--- src/rtl/register_write_arbiter.sv ---
// Round-robin write arbiter that shares one enable-gated storage register among N_REQ writers.
// Each grant runs IDLE -> WRITE (reg_en pulse) -> ACK (one-hot ack pulse), one write per 3 cycles.
module register_write_arbiter #(
    parameter int unsigned N_REQ  = 4,
    parameter int unsigned DATA_W = 8
) (
    input  logic                       clock,
    input  logic                       reset_n,
    input  logic [N_REQ-1:0]           req,
    input  logic [N_REQ*DATA_W-1:0]    req_data,
    output logic [DATA_W-1:0]          reg_data,
    output logic                       reg_en,
    output logic [N_REQ-1:0]           ack,
    output logic [$clog2(N_REQ)-1:0]   grant_id,
    output logic                       busy,
    output logic [7:0]                 wr_count
);

    localparam int unsigned ID_W = $clog2(N_REQ);
    localparam logic [N_REQ-1:0] ACK_LSB = {{(N_REQ-1){1'b0}}, 1'b1};

    typedef enum logic [1:0] {
        IDLE  = 2'd0,
        WRITE = 2'd1,
        ACK   = 2'd2
    } state_t;

    state_t            state;
    logic [ID_W-1:0]   ptr;

    logic              win_found;
    logic [ID_W-1:0]   win_id;
    logic [ID_W-1:0]   idx;
    logic [DATA_W-1:0] win_data;

    // First set request at or after ptr, wrapping modulo N_REQ.
    always_comb begin
        win_found = 1'b0;
        win_id    = '0;
        idx       = '0;
        for (int unsigned i = 0; i < N_REQ; i++) begin
            idx = ID_W'((32'(ptr) + i) % N_REQ);
            if (!win_found && req[idx]) begin
                win_found = 1'b1;
                win_id    = idx;
            end
        end
        win_data = req_data[32'(win_id) * DATA_W +: DATA_W];
    end

    // Sequencer: all outputs registered; reset aborts any transaction in flight.
    always_ff @(posedge clock or negedge reset_n) begin
        if (!reset_n) begin
            state    <= IDLE;
            ptr      <= '0;
            reg_data <= '0;
            reg_en   <= 1'b0;
            ack      <= '0;
            grant_id <= '0;
            busy     <= 1'b0;
            wr_count <= 8'd0;
        end else begin
            reg_en <= 1'b0;
            ack    <= '0;
            case (state)
                IDLE: begin
                    if (win_found) begin
                        state    <= WRITE;
                        grant_id <= win_id;
                        reg_data <= win_data;
                        reg_en   <= 1'b1;
                        busy     <= 1'b1;
                    end
                end
                WRITE: begin
                    state <= ACK;
                    ack   <= ACK_LSB << grant_id;
                end
                ACK: begin
                    state    <= IDLE;
                    busy     <= 1'b0;
                    wr_count <= wr_count + 8'd1;
                    ptr      <= (grant_id == ID_W'(N_REQ - 1)) ? '0 : grant_id + ID_W'(1);
                end
                default: begin
                    state <= IDLE;
                    busy  <= 1'b0;
                end
            endcase
        end
    end

endmodule

--- config.mk ---
export PLATFORM = ihp-sg13g2
export DESIGN_NAME = register_write_arbiter
export DESIGN_NICKNAME = d
export VERILOG_FILES = /design/src/rtl/register_write_arbiter.sv
export SDC_FILE = /design/constraint.sdc
export NUM_CORES = 1
export LEC_CHECK = 0
export ABC_AREA = 1
export BUFFER_PORTS_ARGS = -buffer_cell sg13g2_buf_2
export CAP_MARGIN = 20
export CORE_MARGIN = 20
export CORE_UTILIZATION = 50
export CTS_CLUSTER_DIAMETER = 100
export DETAILED_ROUTE_END_ITERATION = 10
export PLACE_DENSITY = 0.77
export SYNTH_ARGS = -nofsm -noshare
export SYNTH_HDL_FRONTEND = slang
export SYNTH_SLANG_ARGS = --single-unit
--- constraint.sdc ---
create_clock -name clock -period 3.94 [get_ports clock]
set_input_delay 0.394 -clock clock [delete_from_list [all_inputs] [get_ports clock]]
set_output_delay 0.394 -clock clock [all_outputs]
set_load 0.02 [all_outputs]
# --- Yosys cells after proc, flatten, opt, wreduce, memory -nomap -nowiden ---
# Cells that the tools add are included.
totals:
  reg_bits: 28
  inputBits: 38
  out_inout_bits: 24
  wordCells: 57
op_classes:
  add_sub_neg: 5
  n_lt_le_gt_ge: 4
  n_eq_ne: 4
  n_shift: 2
  n_mux: 24
  bitwise: 1
  reduce_logical: 9
op_table:
  columns: ["op", "count"]
  rows:
  - ["$shiftx 32x6->8", 1]
  - ["$lt 2x3->1 const B", 4]
  - ["$mux 2", 6]
  - ["$mux 1", 11]
  - ["$add 8x1->8 const B", 1]
  - ["$bmux 1 s2", 4]
  - ["$add 2x1->2 const B", 2]
  - ["$add 2x2->2 const B", 2]
  - ["$eq 2x2->1 const B", 2]
  - ["$mux 4", 1]
  - ["$pmux 2 s2", 1]
  - ["$reduce_and 2->1", 2]
  - ["$shl 1x2->4 const A", 1]
  - ["$logic_and 1x1->1", 3]
  - ["$logic_not 1->1", 3]
  - ["$eq 2x1->1 const B", 1]
  - ["$logic_not 2->1", 1]
  - ["$ne 2x2->1 const B", 1]
  - ["$pmux 1 s2", 1]
  - ["$not 1->1", 1]

# --- Logic depth before layout (Yosys ltp) ---
# Gate-level depths: netlist of run 1.
logic_depth:
  depth_word: 14
  ltp_mapped: 14
  ltp_nobuf: 14

# --- Least setup slack after synthesis of run 1 ---
# No wires, ideal clock.
synth_timing:
  path_type: "input -> register"
  from: "input req[3]"
  to: "register reg_data[5]"
  setup_ns: 0.119
  t_arrival_ns: 1.271
  required_time_ns: 3.821
  path_slack_ns: 2.550
  cell_stages: 13
  n_path_buf: 1
  cell_sequence: "inv_1 nand2_1 nand2_1 nor2_1 nor2_1 nand2_1 nand3_1 nand2_2 buf_8 nand2_2 o21ai_1 nand2_1 nand3_1"
synth_between:
  elab_chain_cells: 13
  elab_cells_between_ends: 24
  classes_between: "shift (1); mux (16); reduce/logical (7)"
synth_rtl:
  columns: ["element", "line", "rtl"]
  rows:
  - ["from (decl)", "9", "input logic [N_REQ-1:0] req,"]
  - ["$bmux 1 s2", "43", "if (!win_found && req[idx]) begin"]
  - ["$mux 1 (implied by the code)", "43", null]
  - ["$mux 1", "43", null]
  - ["$logic_not 1->1", "43", null]
  - ["$logic_and 1x1->1", "43", null]
  - ["$mux 1", "43", null]
  - ["$logic_not 1->1", "43", null]
  - ["$logic_and 1x1->1", "43", null]
  - ["$mux 1", "43", null]
  - ["$logic_not 1->1", "43", null]
  - ["$logic_and 1x1->1", "43", null]
  - ["$mux 2 / $mux 1 (equally long branches)", "43", null]
  - ["$shiftx 32x6->8 / $reduce_and 2->1 (equally long branches)", null, null]
  - ["to (signal assigned)", "70", "reg_data <= win_data;"]
  - ["to (decl)", "11", "output logic [DATA_W-1:0] reg_data,"]
# Several ways; a longest one is shown, not always the timed one. The select of a mux whose other input is x is not followed.
# A chain may end at the register's enable or synchronous reset.

# --- Final worst setup path of run 1 ---
layout_timing:
  from: "register ptr[0]"
  to: "register reg_data[3]"
layout_between:
  elab_chain_cells: 13
  elab_cells_between_ends: 27
  classes_between: "add/sub (3); shift (1); mux (16); reduce/logical (7)"
layout_rtl:
  columns: ["element", "line", "rtl"]
  rows:
  - ["from (decl)", "29", "logic [ID_W-1:0] ptr;"]
  - ["from (signal assigned)", "83", "ptr <= (grant_id == ID_W'(N_REQ - 1)) ? '0 : grant_id + ID_W'(1);"]
  - ["branches (longest 13 deep; another with $add 2x1->2)", null, null]
# Parallel ways; which one is timed is not known. The select of a mux whose other input is x is not followed.

==> results.toml, run 1 <==
[global_routing]
grt_max_degree = 9
grt_pass1_vias = 1599
grt-ovfl-total = 0
grt_pass1_wl_um = 9350
antenna_found_initial = 0
track_usage = 0.0589

[clock_tree]
clk_path_buf_depth = 2
path_clk_slew_ns = 0.04
ctsHoldBuffers = 0
cts_root_buffer = "buf_4"
cts_setup_buffers = 0
insertion_delay_ns = 0.19
cts_buffers = 5
cts.htree.levels = 2
numClockSinks = 28
cts_resized = 0
tritoncts = "built"

[finish]
area_growth_pct = 18.9
final_util = 0.651
num_antenna_cells = 0
nets = 335
drive_above_1_share = 0.278

[logic_synthesis]
synth.largest_area_cell = "dfrbpq_1"
synthesis.nets = 264
avgSynthCellArea_um2 = 13.5
ys_types = 21
synth.most_common_cell = "nand2_1"
yosysSeqAreaShare = 0.449
synth_area_leaders = "dfrbpq_1 45%, nand2_1 15%, nand3_1 6.2%"
synth_commonest_cells = "65 x nand2_1, 34 x inv_1, 28 x dfrbpq_1, 21 x nand3_1, 16 x nor2_1"
yosysWarnings = 1
synth-seq-cells = 28
synthFlopType = "dfrbpq_1"
syn_area_um2 = 3060
synth_cells = 226
synthDominantCellAreaShare = 0.449

[placement]
gp_congestion = 0.560
port_buffers = 61
dp_hpwl_um = 4930
pre_cts_slack_ns = 1.88

[setup_path]
cp_top_family = "buffers and inverters"
critPathKind = "reg -> reg"
r2r-start = "ptr[0]$_DFFE_PN0P_"
path_cells = "buf_1, nand2_1, nand2_1, nand2_2, inv_1, nor2_2, nand2_2, nand3_1, nand2_2, buf_1, buf_1, buf_1, nand2_2, o21ai_1, nand2_1, nand3_1"
slowest_stage = "dfrbpq_1"
worst-path-buf-inv = 5
path_max_fanout = 8
start_kind = "flop"
end_kind = "flop"
slowest_delay_ns = 0.25
required_ns = 4.01
reg2reg_to = "reg_data[3]$_DFFE_PN0P_"
reg2reg_slack_ns = 1.89
rr_worst_depth = 16
path_depth = 16
arrival_ns = 2.12

[timing]
setup_viol = 0
fin_setup_tns_ns = 0
fin_skew_ns = 0.00179
relSlewSlack = 0.876
period_share = 0.520
fmax_mhz = 488
report.final.slew_viol_count = 0
rsz0062_at_grt = "false"
tightest_slew_ns = 0.312
drv_fanout = 0
finalCriticalPeriod_ns = 2.05
hold_viol_final = 0
setup_ws_ns = 1.89

[drt]
post-route-drc-count = 0
drt-initial-drc-count = 46
drt-pass1-iter-count = 4
wl_per_cell_um = 19.5
via_per_inst = 5.03
vias = 1485
ant_nets = 0
wl_um = 5740

[power_and_ir_drop]
ir_worst_vdd_uv = 6960
powerDensity_nw_per_um2 = 370
total_leakage_power_nw = 140

[floorplanning]
dieArea_um2 = 14000
num_rows = 19
die_y_um = 118
initial_utilization = 0.547
core_area_um2 = 5580
die_w_um = 118
pin_count = 62
taps = 0

[outcome]
status = "complete, no violations"

[worst_hold_path]
hold_start = "state[1]$_DFFE_PN0P_"
whs_endpoint = "state[1]$_DFFE_PN0P_"
min_path_cells = 1
min_path_type = "reg -> reg"

[job]
maxCapViolCount = 0
[cell usage in the layout (no fill, tap or decap), drive strengths merged]
| cell | count |
|---|---|
| a21oi | 2 |
| o21ai | 14 |
| nand3b | 1 |
| a21o | 2 |
| buf | 74 |
| dfrbpq | 28 |
| inv | 35 |
| nand2b | 2 |
| xnor2 | 6 |
| nor4 | 1 |
| nand3 | 21 |
| xor2 | 5 |
| nor3 | 5 |
| nand2 | 77 |
| nor2b | 3 |
| nor2 | 19 |
[layer usage]
layer | vias up | wire, um | GRT usage
Metal5 | - | 0 | 0
Metal1 | 854 | - | -
Metal2 | 619 | 3030 | 0.142
Metal4 | 0 | 64 | 0
Metal3 | 12 | 2650 | 0.0992
[state kept, by name (all words and copies together), names as in the netlist]
name,cells
reg_data,8
wr_count,8
ack,4
grant_id,2
ptr,2
state,2
busy,1
reg_en,1
[power by group]
part	switching, W	internal [W]
Sequential	0.0000532	0.000556
Combinational	0.000398	0.000239
Clock	0.0000508	0.0000468
Total	0.000502	0.000841
[worst register-to-register path, delay by kind of cell (launching register included)]
kind | cells | stage delay, ns
compound gates | 1 | 0.05
buf+inv | 5 | 0.84
flops | 1 | 0.25
simple gates | 10 | 0.79
[logic make-up after synthesis]
logic type / count (synthesis) / share of synthesized area
AOI/OAI and AO/OA: 18 / 0.0558
buffers and inverters: 40 / 0.0979
xor gates and xnor gates: 11 / 0.0522
and+or+nand+nor: 129 / 0.345
DFF: 28 / 0.449
[worst max-delay path by stage]
stage	from	to	slack [ns]
2_1_floorplan	req[3]	reg_data[5]$_DFFE_PN0P_	2.55
3_3_place_gp	req[3]	reg_data[3]$_DFFE_PN0P_	1.94
3_5_place_dp	req[2]	reg_data[3]$_DFFE_PN0P_	1.88
4_1_cts	ptr[0]$_DFFE_PN0P_	reg_data[3]$_DFFE_PN0P_	1.90
5_1_grt	ptr[0]$_DFFE_PN0P_	reg_data[3]$_DFFE_PN0P_	1.61
6_report	ptr[0]$_DFFE_PN0P_	reg_data[3]$_DFFE_PN0P_	1.89
[per-stage QoR]
stage | hold WS (ns) | std cells | area, um2 | total power (W)
after floorplan | 0.254 | 226 | 3060 | 0.00113
after global placement | 0.273 | 290 | 3560 | 0.00125
after detailed placement | 0.277 | 290 | 3560 | 0.00126
after CTS | 0.292 | 295 | 3630 | 0.00136
after global routing | 0.304 | 295 | 3630 | 0.00146
final | 0.285 | 295 | 3630 | 0.00134
[area by class of cell]
type	count	area, um2
clock buffers	5	72.6
repair buffers	69	611
fillers	302	1950
inverters	35	192
flip-flops and latches	28	1370
multi-input cells	158	1390
Power figures use the tool's default switching activity.
==> inputs of run 2 (changes only) <==
==> constraint.sdc (replaced) <==
create_clock -name clock -period 1.9 [get_ports clock]
set_input_delay 0.19 -clock clock [delete_from_list [all_inputs] [get_ports clock]]
set_output_delay 0.19 -clock clock [all_outputs]
set_load 0.02 [all_outputs]
==> run 2 against run 1 <==
- clock skew rose by 0.00084 ns
- non-clock buffer count grew 3
- clock-buffer cell count unchanged
- die area is the same
- first-iteration DRC count fell by 2.2%
- fmax rose by 22%
- sequential share of layout area decreased by 0.24 points
- wire length increased by 0.49%
- largest cell class unchanged
- sequential power rose by 110%
- worst hold slack worse by 0.042 ns
==> results.toml, run 2 (synthesis gave the netlist of run 1 again) <==
[outcome]
status = "complete, no violations"

[power_and_ir_drop]
ir_worst_vdd_uv = 4630
internal-power_w = 0.00176
switching_share = 0.375
powerDensity_nw_per_um2 = 769
comb_power_share = 0.479
p_sw_w = 0.00106
pwr-share-clk = 0.074
p_seq_frac = 0.447
total_leakage_power_nw = 135

[floorplanning]
num_rows = 19
die_w_um = 118
core_area_um2 = 5580
pin_count = 62
dieArea_um2 = 14000
taps = 0
die_y_um = 118
initial_utilization = 0.547

[drt]
via_per_inst = 4.96
drt-initial-drc-count = 45
dr_wl_metal3_um = 2700
wl_um = 5770
route.metal4.wl_um = 52
vias = 1477
post-route-drc-count = 0
drt-pass1-iter-count = 4
dr.max_layer_used = "Metal4"
wl_per_cell_um = 19.4
wl_metal2_um = 3020
ant_nets = 0

[finish]
drive_above_1_share = 0.279
area_growth_pct = 19.6
num_antenna_cells = 0
layout_commonest_cell = "nand2_1"
layout_common_cells = "65 x nand2_1, 62 x buf_2, 34 x inv_1"
nets = 338
final_util = 0.655
largestRegisters = "reg_data: 8 flops, wr_count: 8 flops, ack: 4 flops"

[global_routing]
antenna_found_initial = 0
grt_max_degree = 9
grt-ovfl-total = 0
grt_pass1_wl_um = 9240
grt_pass1_vias = 1561
track_usage = 0.0592

[clock_tree]
ctsHoldBuffers = 0
tritoncts = "built"
cts_root_buffer = "buf_4"
clk_path_buf_depth = 2
numClockSinks = 28
cts_setup_buffers = 0
cts_buffers = 5
cts.htree.levels = 2
cts_resized = 0
insertion_delay_ns = 0.19
path_clk_slew_ns = 0.05

[placement]
port_buffers = 61
dp_hpwl_um = 4940
gp_congestion = 0.564

[setup_path]
end_kind = "flop"
worst_path_most_repeated_cell = "nand2_1"
arrival_ns = 1.75
required_ns = 1.98
critPathKind = "reg -> reg"
path_cells = "buf_1, nand2_1, nand2_1, nor2_1, nor2_1, nand3_1, nand2_2, buf_1, nand2_2, o21ai_1, nand2_1, nand3_1"
path_max_fanout = 8
start_kind = "flop"
slowest_stage = "nand3_1"
slowest_delay_ns = 0.23

[timing]
fmax_mhz = 598
setup_viol = 0
report.final.slew_viol_count = 0
fin_skew_ns = 0.00263
tightest_slew_ns = 0.258
drv_fanout = 0
hold_viol_final = 0
relSlewSlack = 0.897
fin_setup_tns_ns = 0
finalCriticalPeriod_ns = 1.67
period_share = 0.880
rsz0062_at_grt = "false"

[worst_hold_path]
min_path_type = "in -> async"

[job]
maxCapViolCount = 0
[run 2: critical path: cells and delay by family (launching register included)]
kind	cells	cell delay [ns]
AO/OA/AOI/OAI	1	0.05
buffers and inverters	2	0.39
flip-flops	1	0.22
AND/OR/NAND/NOR	9	0.90
[run 2: layout make-up]
type                       instances  area [um2]
fill                             321        1930
multi-input combinational        158        1390
sequential                        28        1370
timing repair buffer              72         635
inverter                          35         192
clock buffer                       5        72.6
[run 2: metal layers]
metal / global-route usage / vias to the layer above
Metal4: 0 / 0
Metal1: - / 861
Metal5: 0 / -
Metal2: 0.147 / 603
Metal3: 0.0962 / 13
[run 2: path summary, 6_finish.rpt]
check | from | cells past startpoint | slack (ns) | endpoint
min in group clock | req_data[4] | 5 | 0.25 | reg_data[4]$_DFFE_PN0P_
worst min register to register | state[1]$_DFFE_PN0P_ | 1 | 0.29 | state[1]$_DFFE_PN0P_
worst min-delay path | reset_n | 1 | 0.24 | wr_count[6]$_DFFE_PN0P_
max in group asynchronous | reset_n | 3 | 1.20 | grant_id[1]$_DFFE_PN0P_
worst max register to register | ptr[0]$_DFFE_PN0P_ | 12 | 0.23 | reg_data[5]$_DFFE_PN0P_
worst max-delay path | ptr[0]$_DFFE_PN0P_ | 12 | 0.23 | reg_data[5]$_DFFE_PN0P_
[run 2: power groups by stage]
stage          registers (W)  clock network [W]  logic, W
3_5_place_dp         0.00127                  0   0.00136
2_1_floorplan        0.00137                  0  0.000978
4_1_cts              0.00126           0.000217   0.00136
5_1_grt              0.00128           0.000233   0.00153
6_report             0.00126           0.000208   0.00135
3_3_place_gp         0.00127                  0   0.00133
[run 2: per-stage QoR]
step / instances / area [um2] / hold WS (ns) / total power [W] / setup slack [ns]
2_1_floorplan: 226 / 3060 / 0.254 / 0.00234 / 0.593
3_3_place_gp: 293 / 3590 / 0.273 / 0.00260 / 0.298
5_1_grt: 298 / 3660 / 0.243 / 0.00304 / 0.0266
6_report: 298 / 3660 / 0.243 / 0.00281 / 0.227
3_5_place_dp: 293 / 3590 / 0.276 / 0.00263 / 0.247
4_1_cts: 298 / 3660 / 0.238 / 0.00284 / 0.226
==> inputs of run 3 (changes only) <==
--- a/config.mk
+++ b/config.mk
@@ -7,9 +7,9 @@
 export LEC_CHECK = 0
 export ABC_AREA = 1
 export BUFFER_PORTS_ARGS = -buffer_cell sg13g2_buf_2
-export CAP_MARGIN = 20
 export CORE_MARGIN = 20
 export CORE_UTILIZATION = 50
+export CTS_BUF_LIST = sg13g2_buf_16
 export CTS_CLUSTER_DIAMETER = 100
 export DETAILED_ROUTE_END_ITERATION = 10
 export PLACE_DENSITY = 0.77
==> run 3 against run 2 <==
- final cell count did not move
- largest cell class unchanged
- fmax rose by 1.2%
- critical endpoint unchanged
- power rose by 12%
- via count rose by 0.81%
- global-route usage barely moved
==> results.toml, run 3 (synthesis gave the netlist of run 1 again) <==
[outcome]
status = "complete, no violations"

[timing]
finalCriticalPeriod_ns = 1.65
hold_viol_final = 0
tightest_slew_ns = 0.261
rsz0062_at_grt = "false"
fmax_mhz = 605
relSlewSlack = 0.896
drv_fanout = 0
fin_setup_tns_ns = 0
fin_skew_ns = 0.000927
setup_viol = 0
report.final.slew_viol_count = 0
period_share = 0.870

[worst_hold_path]
min_path_type = "reg -> reg"

[clock_tree]
cts_root_buffer = "buf_16"
insertion_delay_ns = 0.13
path_clk_slew_ns = 0.02
ctsHoldBuffers = 0
clk_path_buf_depth = 2
cts_setup_buffers = 0
cts_buffers = 5
cts_resized = 0
tritoncts = "built"
cts.htree.levels = 2
numClockSinks = 28

[job]
maxCapViolCount = 0

[power_and_ir_drop]
pwr-share-clk = 0.169
switching_share = 0.349
ir_worst_vdd_uv = 5680
powerDensity_nw_per_um2 = 826
p_sw_w = 0.00110
finalPower_w = 0.00315
comb_power_share = 0.429
internal-power_w = 0.00205
p_seq_frac = 0.402
total_leakage_power_nw = 131

[global_routing]
grt-ovfl-total = 0
grt_pass1_wl_um = 9250
grt_max_degree = 9
track_usage = 0.0587
antenna_found_initial = 0
grt_pass1_vias = 1554

[drt]
wl_per_cell_um = 19.5
via_per_inst = 5.00
wl_um = 5800
post-route-drc-count = 0
drt-initial-drc-count = 40
vias = 1489
drt-pass1-iter-count = 4
ant_nets = 0

[finish]
largestRegisters = "reg_data: 8 flops, wr_count: 8 flops, ack: 4 flops"
final_util = 0.683
num_antenna_cells = 0
drive_above_1_share = 0.279
layout_common_cells = "65 x nand2_1, 62 x buf_2, 34 x inv_1"
layout_commonest_cell = "nand2_1"
area_growth_pct = 24.7
nets = 338
fin_area_um2 = 3810

[placement]
port_buffers = 61
placed_cell_area_um2 = 3590
gp_congestion = 0.564
dp_hpwl_um = 4940

[setup_path]
end_kind = "flop"
required_ns = 1.91
start_kind = "flop"
critPathKind = "reg -> reg"
arrival_ns = 1.67
path_max_fanout = 8

[floorplanning]
die_w_um = 118
core_area_um2 = 5580
initial_utilization = 0.547
die_y_um = 118
pin_count = 62
taps = 0
num_rows = 19
dieArea_um2 = 14000
## run 3: final timing paths
path | start | end | slack (ns) | cells past startpoint
worst max-delay path | ptr[0]$_DFFE_PN0P_ | reg_data[5]$_DFFE_PN0P_ | 0.25 | 12
worst min-delay path | state[1]$_DFFE_PN0P_ | state[1]$_DFFE_PN0P_ | 0.28 | 1
worst max register to register | ptr[0]$_DFFE_PN0P_ | reg_data[5]$_DFFE_PN0P_ | 0.25 | 12
worst min register to register | state[1]$_DFFE_PN0P_ | state[1]$_DFFE_PN0P_ | 0.28 | 1
max in group asynchronous | reset_n | reg_data[7]$_DFFE_PN0P_ | 1.14 | 3
min in group asynchronous | reset_n | wr_count[6]$_DFFE_PN0P_ | 0.31 | 1
## run 3: area by class of cell
| type | instances | area, um2 |
|---|---|---|
| multi-input combinational | 158 | 1390 |
| inverter | 35 | 192 |
| clock buffer | 5 | 227 |
| timing repair buffer | 72 | 635 |
| fill | 305 | 1770 |
| sequential | 28 | 1370 |
## run 3: through the flow
stage	setup WS (ns)	instances	hold slack, ns
2_1_floorplan	0.593	226	0.254
3_3_place_gp	0.298	293	0.273
3_5_place_dp	0.247	293	0.276
4_1_cts	0.235	298	0.285
5_1_grt	0.0321	298	0.291
6_report	0.247	298	0.281
## run 3: power by group through the flow
stage	clock network [W]	registers [W]	logic, W
after CTS	0.000541	0.00127	0.00137
after global routing	0.000557	0.00129	0.00153
after floorplan	0	0.00137	0.000978
after global placement	0	0.00127	0.00133
after detailed placement	0	0.00127	0.00136
final	0.000532	0.00127	0.00135
## run 3: worst max-delay path: stages, from the launching register on
cell	delay, ns
dfrbpq_1	0.21
buf_1	0.19
nand2_1	0.09
nand2_1	0.07
nor2_1	0.06
nor2_1	0.12
nand3_1	0.22
nand2_2	0.14
buf_1	0.20
nand2_2	0.07
o21ai_1	0.05
nand2_1	0.06
nand3_1	0.04
## run 3: layer usage
layer	track usage	up-vias	wire length [um]
Metal2	0.146	620	3100
Metal4	0	0	31
Metal3	0.0954	9	2670
Metal1	-	860	-
Metal5	0	-	0
